==> src/rtl/pipe_ctrl.sv <==
// pipe_ctrl: stall/flush sequencer for the 5-stage pipeline (IF, ID, EX, MEM, WB).
// Generates per-stage write enables and bubble strobes from hazard conditions,
// and sequences a drain of the pipeline when HLT is decoded, then holds it halted.
module pipe_ctrl #(
    parameter int unsigned CNT_W     = 16,
    parameter int unsigned DRAIN_CYC = 3,
    parameter logic [3:0]  HLT_OP    = 4'hF
) (
    input  logic             clk,
    input  logic             rst,
    input  logic [3:0]       id_opcode,
    input  logic [3:0]       id_SrcReg1,
    input  logic [3:0]       id_SrcReg2,
    input  logic             id_uses_src2,
    input  logic             branch_taken,
    input  logic             ex_Data_Mem_en,
    input  logic             ex_Data_Mem_wr,
    input  logic             ex_WriteReg,
    input  logic [3:0]       ex_DstReg,
    input  logic             mem_access,
    input  logic             imem_ready,
    input  logic             dmem_ready,
    output logic             pc_en,
    output logic             ifid_en,
    output logic             ifid_flush,
    output logic             idex_en,
    output logic             idex_flush,
    output logic             exmem_en,
    output logic             memwb_en,
    output logic             halted,
    output logic [CNT_W-1:0] stall_cnt
);

    localparam int unsigned     DCW        = (DRAIN_CYC > 1) ? $clog2(DRAIN_CYC) : 1;
    localparam logic [DCW-1:0]  DRAIN_INIT = DCW'(DRAIN_CYC - 1);

    typedef enum logic [1:0] {RUN, DRAIN, HALT} state_t;

    state_t         state, state_next;
    logic [DCW-1:0] drain_cnt, drain_next;

    logic dstall, istall, luse, hlt_id;

    // Hazard conditions; a load in EX with a matching live source in ID is a load-use
    always_comb begin
        dstall = mem_access & ~dmem_ready;
        istall = ~imem_ready;
        luse   = ex_Data_Mem_en & ~ex_Data_Mem_wr & ex_WriteReg & (ex_DstReg != 4'd0) &
                 ((ex_DstReg == id_SrcReg1) | (id_uses_src2 & (ex_DstReg == id_SrcReg2)));
        hlt_id = (id_opcode == HLT_OP);
    end

    // State and drain counter registers
    always_ff @(posedge clk or negedge rst) begin
        if (!rst) begin
            state     <= RUN;
            drain_cnt <= '0;
        end else begin
            state     <= state_next;
            drain_cnt <= drain_next;
        end
    end

    // Next state: HLT in ID starts the drain; drain counts only unfrozen cycles
    always_comb begin
        state_next = state;
        drain_next = drain_cnt;
        unique case (state)
            RUN: begin
                if (!dstall && !luse && hlt_id) begin
                    state_next = DRAIN;
                    drain_next = DRAIN_INIT;
                end
            end
            DRAIN: begin
                if (!dstall) begin
                    if (drain_cnt == '0) state_next = HALT;
                    else                 drain_next = drain_cnt - DCW'(1);
                end
            end
            HALT: ;
            default: state_next = RUN;
        endcase
    end

    // Stage enables and flushes, prioritised dstall > luse > HLT > istall/branch
    always_comb begin
        pc_en      = 1'b1;
        ifid_en    = 1'b1;
        ifid_flush = 1'b0;
        idex_en    = 1'b1;
        idex_flush = 1'b0;
        exmem_en   = 1'b1;
        memwb_en   = 1'b1;
        unique case (state)
            RUN: begin
                if (dstall) begin
                    pc_en    = 1'b0;
                    ifid_en  = 1'b0;
                    idex_en  = 1'b0;
                    exmem_en = 1'b0;
                    memwb_en = 1'b0;
                end else if (luse) begin
                    pc_en      = 1'b0;
                    ifid_en    = 1'b0;
                    idex_flush = 1'b1;
                end else if (hlt_id) begin
                    // HLT itself moves on into ID/EX; nothing behind it is fetched
                    pc_en      = 1'b0;
                    ifid_flush = 1'b1;
                end else if (branch_taken) begin
                    // Redirect is accepted even while the fetch is not ready
                    ifid_flush = 1'b1;
                end else if (istall) begin
                    pc_en      = 1'b0;
                    ifid_flush = 1'b1;
                end
            end
            DRAIN: begin
                if (dstall) begin
                    pc_en    = 1'b0;
                    ifid_en  = 1'b0;
                    idex_en  = 1'b0;
                    exmem_en = 1'b0;
                    memwb_en = 1'b0;
                end else begin
                    pc_en      = 1'b0;
                    ifid_flush = 1'b1;
                    idex_flush = 1'b1;
                end
            end
            default: begin
                pc_en    = 1'b0;
                ifid_en  = 1'b0;
                idex_en  = 1'b0;
                exmem_en = 1'b0;
                memwb_en = 1'b0;
            end
        endcase
    end

    // Halted flag is registered and follows the HALT state
    always_ff @(posedge clk or negedge rst) begin
        if (!rst) halted <= 1'b0;
        else      halted <= (state_next == HALT);
    end

    // Saturating count of RUN cycles in which fetch was frozen
    always_ff @(posedge clk or negedge rst) begin
        if (!rst) begin
            stall_cnt <= '0;
        end else if ((state == RUN) && !pc_en && (stall_cnt != '1)) begin
            stall_cnt <= stall_cnt + CNT_W'(1);
        end
    end

endmodule

==> config.mk <==
export PLATFORM = asap7
export DESIGN_NAME = pipe_ctrl
export DESIGN_NICKNAME = d
export VERILOG_FILES = /design/src/rtl/pipe_ctrl.sv
export SDC_FILE = /design/constraint.sdc
export NUM_CORES = 1
export LEC_CHECK = 0
export CAP_MARGIN = 5
export CORE_MARGIN = 1.5
export CORE_UTILIZATION = 60
export CORNER = TC
export DETAILED_ROUTE_END_ITERATION = 10
export DONT_BUFFER_PORTS = 1
export GPL_ROUTABILITY_DRIVEN = 0
export PLACE_DENSITY = 0.82
export REMOVE_ABC_BUFFERS = 1
export SLEW_MARGIN = 20
export SYNTH_ARGS = -nofsm -noshare
export SYNTH_HDL_FRONTEND = slang
export SYNTH_SLANG_ARGS = --single-unit
export TNS_END_PERCENT = 1
==> constraint.sdc <==
# times in ps, capacitances in fF
create_clock -name clk -period 400 [get_ports clk]
set_clock_uncertainty 10 [all_clocks]
set_input_delay 40 -clock clk [delete_from_list [all_inputs] [get_ports clk]]
set_output_delay 40 -clock clk [all_outputs]
set_load 5 [all_outputs]
==> impl_metrics.yaml, run 1 <==
outcome:
  outcome: "finished clean"
timing:
  finalSetupViolCount: 0
  period_share_pct: 95.35
  period_needed_ps: 381.4
  holdWs_ps: 5.294
  drv_slew: 0
  fin_ws_ps: 18.59
  fmax_mhz: 2622
  rsz0062_at_grt: "false"
  setup_tns_ps: 0
  worst_pin_slew_ps: 126.5
  slew_headroom_pct: 60.48
  final_hold_viol_count: 0
floorplan:
  die_h_um: 8.639
  die_w_um: 8.639
  io_pins: 50
  core-area_um2: 30.33
  rows: 20
  dieArea_um2: 74.63
  initial_core_util_pct: 62.93
finish:
  fillers: 150
  drive_gt1_share_pct: 17.28
  final_common_cell: "INVx1"
  areaGrowthSynthToFinish_pct: 10.85
  insertedDiodeCount: 0
  layout_common_cells: "INVx1, DFFASRHQNx1, TIEHIx1, XNOR2x2, AND3x1"
  fin_util_pct: 69.76
  final_nets: 190
power:
  power_density_mw_per_mm2: 12740
  comb_power_share_pct: 50.9
  p_sw_mw: 0.1307
  p_int_mw: 0.1388
  pwr-share-clk_pct: 9.2
  power_frac_seq_pct: 39.9
  swShare_pct: 48.50
  ir_worst_vdd_v: 0.007675
  p_leak_nw: 13.75
  p_total_mw: 0.2696
worst_setup_path:
  criticalPathCategory: "flip-flop to output pin"
  worstSetupEndpointType: "output pin"
  startpoint_type: "flip-flop"
  crit_arrival_ps: 331
  cp_max_fo: 16
  required_ps: 350
cts:
  cts_buffers: 3
  clock_path_buffers: 2
  clkTransAtPathRegs_ps: 32
  cts-root-buf: "BUFx2"
  cts_resized: 0
  clock_latency_ps: 46
  cts_tree: "built"
  cts_sinks: 20
  htreeDepth: 1
  cts_setup_buffers: 0
synth:
  synth_area_um2: 19.09
  synth_seq_cells: 20
  yosysTopAreaCell: "DFFASRHQNx1"
  synth_simple_gate_area_share_pct: 28.80
  yosys-top-cells-area: "DFFASRHQNx1, XNOR2x2, INVx1"
  yosysTopAreaCellShare_pct: 39.72
  avgSynthCellArea_um2: 0.1344
  ys_warn_count: 1
  synth_comb_area_leader: "simple AND/OR/NAND/NOR gates"
  synthXorXnorAreaFrac_pct: 16.42
  synth-seq-area-share_pct: 39.72
  ys_types: 23
  synth_fa_ha_area_share_pct: 0
  synth_compound_area_share_pct: 6.417
  synthCells: 142
worst_hold_path:
  hold_path.class: "input pin to async pin"
grt:
  grt_overflow: 0
  grt_max_degree: 21
  grt_pass1_wl_um: 613
  grt_usage_pct: 6.161
  grt_pass1_vias: 1230
placement:
  io_buffers: 0
  place_ws_ps: 40.66
  hpwl_um: 307.5
detailed_routing:
  first_pass_iters: 2
  drc: 0
  routed_via_density: 6.460
  vias: 1305
  wl_per_cell_um: 1.832
  routed_wirelength_um: 370
  ant_nets: 0
  drtIter0Drc: 36
run:
  maxCapViolCount: 0
-- kinds of logic after synthesis --
logic type | after synthesis
and+or+nand+nor | 58
buffers and inverters | 33
DFF | 20
xor gates and xnor gates | 19
AOI/OAI and AO/OA | 11
other | 1
-- power groups by stage --
stage / logic, mW / clock network [mW] / registers (mW)
after detailed placement: 0.136 / 0 / 0.110
final: 0.137 / 0.0247 / 0.108
after global routing: 0.143 / 0.0269 / 0.109
after global placement: 0.135 / 0 / 0.108
after floorplan: 0.125 / 0 / 0.106
after CTS: 0.138 / 0.0251 / 0.108
-- final cells by class --
class	instances	area (µm²)	share of cell area, %
tap	40	1.166	5.513
clock buffer	3	0.2187	1.034
tie	20	0.8748	4.135
sequential	20	7.582	35.84
multi-input combinational	88	9.856	46.59
timing repair buffer	3	0.2333	1.103
inverter	28	1.225	5.789
-- metrics by stage --
| step | instance area, µm² | cells |
|---|---|---|
| finish | 21.16 | 202 |
| CTS | 21.16 | 202 |
| global placement | 20.79 | 197 |
| detailed placement | 20.79 | 197 |
| global route | 21.16 | 202 |
| floorplan | 19.54 | 156 |
-- registers in the layout, indices dropped and copies added (netlist names) --
name,count
drain_cnt,2
stall_cnt,16
state,1
halted,1
-- worst max-delay path: stages, from the launching register on --
cell	delay, ps
DFFASRHQNx1	90
AND2x2	47
AND4x1	25
NAND2x1	57
INVx1	28
BUFx3	32
-- synthesized netlist by cell type --
cell / instances
AND2x2: 3
AND3x1: 13
INVx1: 28
OR2x2: 3
TIEHIx1: 1
BUFx2: 4
OR4x1: 2
OR3x1: 6
DFFASRHQNx1: 20
AO32x1: 2
NOR2x1: 6
XNOR2x2: 13
AND3x2: 3
AND5x1: 3
XNOR2x1: 6
NOR3x1: 1
OR5x1: 3
AO21x1: 2
AND4x1: 7
OAI21x1: 3
AOI21x1: 4
NAND2x1: 8
BUFx3: 1
-- per-layer routing --
| layer | track usage (%) | wire (µm) | vias to the layer above |
|---|---|---|---|
| M4 | 3.704 | 54 | 20 |
| M5 | 1.636 | 12 | 0 |
| M1 | - | - | 476 |
| M3 | 11.97 | 174 | 111 |
| M2 | 12.89 | 129 | 698 |
| M7 | 0 | 0 | - |
| M6 | 0 | 0 | 0 |
-- worst paths after layout --
kind / to / cells after the start / slack, ps / start
max: pc_en / 5 / 19 / halted
min: stall_cnt[12] / 2 / 5 / rst
max reg2reg: stall_cnt[10] / 6 / 42 / stall_cnt[0]
min reg2reg: stall_cnt[11] / 1 / 51 / stall_cnt[11]
max in group asynchronous: stall_cnt[0] / 2 / 350 / rst
min in group clk: drain_cnt[1] / 4 / 28 / mem_access
-- repair_timing --
item | in CTS | in global routing
endpoints found under the hold margin | 20 | 0
setup endpoints to repair | 0 | 0
hold buffers | 2 | 0
No activity file was read; power rests on OpenSTA's default activity.
==> run 2: changes to the inputs <==
- ABC_AREA: unset -> 1
==> impl_metrics.yaml, run 2 <==
outcome:
  outcome: "finished clean"
cts:
  clkTransAtPathRegs_ps: 39
  cts_setup_buffers: 0
  cts_sinks: 20
  cts_buffers: 3
  clock_latency_ps: 49
  cts-root-buf: "BUFx2"
  postCtsHoldBufs: 2
  cts_resized: 0
  cts_tree: "built"
  clock_path_buffers: 2
  htreeDepth: 1
worst_setup_path:
  startpoint_type: "flip-flop"
  crit_arrival_ps: 284
  worstSetupEndpointType: "output pin"
  crit_chain: "INVx1 > NOR2x1 > AND2x2 > OR4x1 > OA211x2"
  critPathTopFamily: "simple AND/OR/NAND/NOR gates"
  critical_path.max_stage_delay_ps: 76
  crit_path_top_delay_cell: "DFFASRHQNx1"
  required_ps: 350
  r2r-start: "stall_cnt[9]"
  cp_max_fo: 4
  reg2reg_depth: 7
  reg2reg_slack_ps: 83
  reg2reg_to: "stall_cnt[1]"
  criticalPathCategory: "flip-flop to output pin"
  path_buf_inv: 1
floorplan:
  die_h_um: 9.699
  io_pins: 50
  rows: 24
  core-area_um2: 43.04
  die_w_um: 9.699
  initial_core_util_pct: 62.57
  dieArea_um2: 94.07
detailed_routing:
  routed_via_density: 6.316
  vias: 1718
  drc: 0
  first_pass_iters: 2
  drtIter0Drc: 16
  ant_nets: 0
  routed_wirelength_um: 465
  wl_per_cell_um: 1.710
synth:
  ys_types: 30
  yosys-top-cells-area: "DFFASRHQNx1, XOR2x2, AOI21x1"
  synth_seq_cells: 20
  synth-seq-area-share_pct: 28.15
  avgSynthCellArea_um2: 0.1340
  synth_common_cells: "INVx1, NOR2x1, AOI21x1, DFFASRHQNx1, NAND2x1"
  synth_flop_cell: "DFFASRHQNx1"
  yosysTopAreaCell: "DFFASRHQNx1"
  yosysTopAreaCellShare_pct: 28.15
  synth_area_um2: 26.93
  synth-async-reset-ratio_pct: 100.0
  ys_warn_count: 1
  synthCells: 201
  yosys.cell_count.top_type: "INVx1"
power:
  p_leak_nw: 18.63
  power_density_mw_per_mm2: 14570
  ir_worst_vdd_v: 0.002930
  p_total_mw: 0.4259
grt:
  gr-usage-m4_pct: 3.143
  grt_max_degree: 21
  busiest_layer: "M2"
  grt_util_m2_pct: 13.08
  grt_pass1_vias: 1698
  grt_pass1_wl_um: 790
  grt_overflow: 0
  grt_usage_pct: 6.290
  m3_usage_pct: 12.14
timing:
  period_needed_ps: 333.5
  finalSetupViolCount: 0
  rsz0062_at_grt: "false"
  fmax_mhz: 2998
  period_share_pct: 83.39
  final_hold_viol_count: 0
  drv_slew: 0
  worst_pin_slew_ps: 99.04
  setup_tns_ps: 0
  slew_headroom_pct: 69.05
finish:
  drive_gt1_share_pct: 24.55
  fillers: 233
  layout_common_cells: "INVx1, NOR2x1, AOI21x1, DFFASRHQNx1, TIEHIx1"
  final_nets: 251
  multi_input_area_um2: 16.83
  top_regs: "stall_cnt x16, drain_cnt x2"
  final_common_cell: "INVx1"
  insertedDiodeCount: 0
  top_register: "stall_cnt"
  areaGrowthSynthToFinish_pct: 8.555
  largest_register_ffs: 16
  seqCellArea_um2: 7.582
placement:
  io_buffers: 0
  hpwl_um: 379.6
worst_hold_path:
  hold_path.class: "input pin to async pin"
run:
  maxCapViolCount: 0
[run 2: cells by family after synthesis]
group	after synthesis	share of synthesized area, %
AND/OR/NAND/NOR	72	28.64
other	1	0.1624
flip-flops	20	28.15
buffers and inverters	42	9.204
AO/OA/AOI/OAI	48	23.01
XOR/XNOR	18	10.83
[run 2: cell type report]
class,instances,share of cell area [%]
inverters,35,5.736
multi-input cells,138,57.56
repair buffers,7,1.995
flip-flops and latches,20,25.94
well taps,48,4.788
clock inverters,1,0.2494
clock buffers,3,0.7481
tie cells,20,2.993
[run 2: routing by layer]
metal	wire (µm)	up-vias	share of wire (%)
M3	223	106	48
M4	56	34	12
M6	0	0	0
M2	159	917	34
M1	-	661	-
M7	0	-	0
M5	25	0	5.4
[run 2: how the worst max path moves through the flow]
| stage | startpoint | to | slack (ps) | cells after the start |
|---|---|---|---|---|
| after floorplan | stall_cnt[0] | stall_cnt[0] | 53 | 8 |
| after global placement | stall_cnt[9] | stall_cnt[6] | 92 | 7 |
| after detailed placement | stall_cnt[9] | stall_cnt[2] | 87 | 7 |
| after CTS | halted | ifid_flush | 67 | 5 |
| after global routing | halted | ifid_flush | 58 | 5 |
| final | halted | ifid_flush | 66 | 5 |
[run 2: where the power goes]
group	total, mW	switching [mW]	leakage (nW)	internal [mW]
clock	0.0292	0.0203	0.281	0.00886
combinational	0.289	0.195	14.7	0.0942
sequential	0.107	0.0205	3.66	0.0869
total	0.426	0.236	18.6	0.190
[run 2: worst register-to-register path, stage delays in order (launching register included)]
cell and delay [ps]:
DFFASRHQNx1 77, INVx2 33, AND3x1 49, NAND3x2 18, OAI21x1 24, BUFx3 44
AOI211x1 32, NOR2x2 14
[run 2: per-stage QoR]
step	utilization, %	setup WS (ps)	instance area, µm²	hold WS [ps]	std cells
floorplan	-	53.12	26.96	8.837	213
global placement	66.90	91.61	28.80	9.276	266
detailed placement	66.90	87.46	28.80	9.258	266
CTS	67.92	67.09	29.23	0.4244	272
global route	67.92	58.01	29.23	0.6871	272
finish	67.92	66.45	29.23	1.158	272
==> run 3: changes to the inputs <==
- CORE_UTILIZATION: 60 -> 57
- clock period: 400 -> 270 ps (I/O delays scaled with it)
==> impl_metrics.yaml, run 3 (same netlist as run 2, synthesis figures left out) <==
worst_setup_path:
  critical_path.max_stage_delay_ps: 67
  critPathTopFamily: "simple AND/OR/NAND/NOR gates"
  criticalPathCategory: "flip-flop to output pin"
  startpoint_type: "flip-flop"
  path_buf_inv: 2
  crit_arrival_ps: 267
  worstSetupEndpointType: "output pin"
  cp_max_fo: 2
  path_depth: 6
  reg2reg_depth: 8
  crit_chain: "BUFx3 > INVx2 > NOR2x1 > AND2x2 > OR4x1 > OA211x2"
  required_ps: 233
  crit_path_top_delay_cell: "DFFASRHQNx1"
grt:
  m3_usage_pct: 14.15
  grt_util_m2_pct: 12.95
  grt_pass1_wl_um: 848
  busiest_layer: "M3"
  grt_pass1_vias: 1837
  grt_overflow: 0
  grt_usage_pct: 6.664
  gr-usage-m4_pct: 2.301
  grt_max_degree: 21
timing:
  fin_ws_ps: -34.22
  final_hold_viol_count: 0
  worst_pin_slew_ps: 90.14
  setup_tns_ps: -131.7
  period_needed_ps: 304.2
  rsz0062_at_grt: "true"
  drv_slew: 0
  fmax_mhz: 3287
  slew_headroom_pct: 71.83
  finalSetupViolCount: 11
  period_share_pct: 112.7
finish:
  top_register: "stall_cnt"
  layout_common_cells: "BUFx3, INVx1, NOR2x1"
  largest_register_ffs: 16
  design_area_um2: 32.85
  areaGrowthSynthToFinish_pct: 21.98
  final_common_cell: "BUFx3"
  top_regs: "stall_cnt x16, drain_cnt x2"
  insertedDiodeCount: 0
  final_nets: 288
  drive_gt1_share_pct: 36.78
  finalNonFillerCells: 311
detailed_routing:
  drc: 0
  wl_m4_um: 52
  wl_per_cell_um: 1.646
  ant_nets: 0
  routed_via_density: 6.170
  wl_m3_um: 259
  wl_m2_um: 168
  drtIter0Drc: 31
  vias: 1919
  first_pass_iters: 2
  routed_wirelength_um: 512
placement:
  io_buffers: 0
  dpl_cell_area_um2: 31.59
  dp_cells: 298
  hpwl_um: 412.6
  place_ws_ps: -6.309
cts:
  cts_sinks: 20
  clock_path_buffers: 2
  cts_tree: "built"
  htreeDepth: 1
  cts_buffers: 3
  cts-root-buf: "BUFx2"
  clock_latency_ps: 47
  clkTransAtPathRegs_ps: 36
power:
  ir_worst_vdd_v: 0.005046
  power_density_mw_per_mm2: 22140
  p_total_mw: 0.7274
  p_leak_nw: 24.48
floorplan:
  rows: 25
  die_w_um: 9.873
  die_h_um: 9.873
  initial_core_util_pct: 58.17
  io_pins: 50
  core-area_um2: 46.29
  dieArea_um2: 97.48
outcome:
  outcome: "finished with violations"
  violations: "negative setup slack"
run:
  maxCapViolCount: 0
worst_hold_path:
  hold_path.class: "input pin to async pin"
[run 3: cell count changes in the layout (fill, tap and decap cells not counted), sizes merged]
cell / delta
BUF: +38
INV: -1
[run 3: metal layers]
layer,part of all wire [%],up-vias
M1,-,735
M2,33,1040
M3,51,111
M4,10,33
M5,6.4,0
M6,0,0
M7,0,-
[run 3: path summary, 6_finish.rpt]
| kind | from | end | slack (ps) |
|---|---|---|---|
| worst max-delay path | halted | ifid_flush | -34 |
| worst min-delay path | rst | stall_cnt[13] | 6 |
| worst max register to register | stall_cnt[0] | stall_cnt[12] | -8 |
| worst min register to register | stall_cnt[15] | stall_cnt[15] | 50 |
| max in group asynchronous | rst | stall_cnt[0] | 215 |
| min in group clk | mem_access | state[0] | 6 |
[run 3: report_power, final]
part           switching [mW]  leakage, nW  internal (mW)
sequential             0.0215         3.66          0.129
combinational           0.320         20.4          0.206
clock                  0.0273        0.443         0.0239
[run 3: what timing repair did]
item / CTS / global route
hold buffers: 4 / 0
setup buffers: 4 / 1
resized for setup: 4 / 1
endpoints found under the setup margin: 21 / 22
endpoints found under the hold margin: 21 / 0
pin swaps: 11 / 8
[run 3: worst register-to-register path, delay by kind of cell (launching register included)]
kind	cells	stage delay, ps
xor gates and xnor gates	1	39
AOI/OAI and AO/OA	1	11
DFF	1	68
and+or+nand+nor	6	134
[run 3: layout make-up]
class / instances / area, µm²
Clock buffer: 4 / 0.3937
Fill cell: 237 / 13.44
Inverter: 35 / 1.691
Multi-Input combinational cell: 138 / 16.91
Sequential cell: 20 / 7.582
Tap cell: 50 / 1.458
Tie cell: 20 / 0.8748
Timing Repair Buffer: 44 / 3.937
[run 3: metrics by stage]
step                util (%)  hold slack [ps]
floorplan                  -           -4.163
global placement       68.25           -3.726
detailed placement     68.25           -3.752
CTS                    70.65            5.428
global route           70.96            6.862
finish                 70.96            5.844
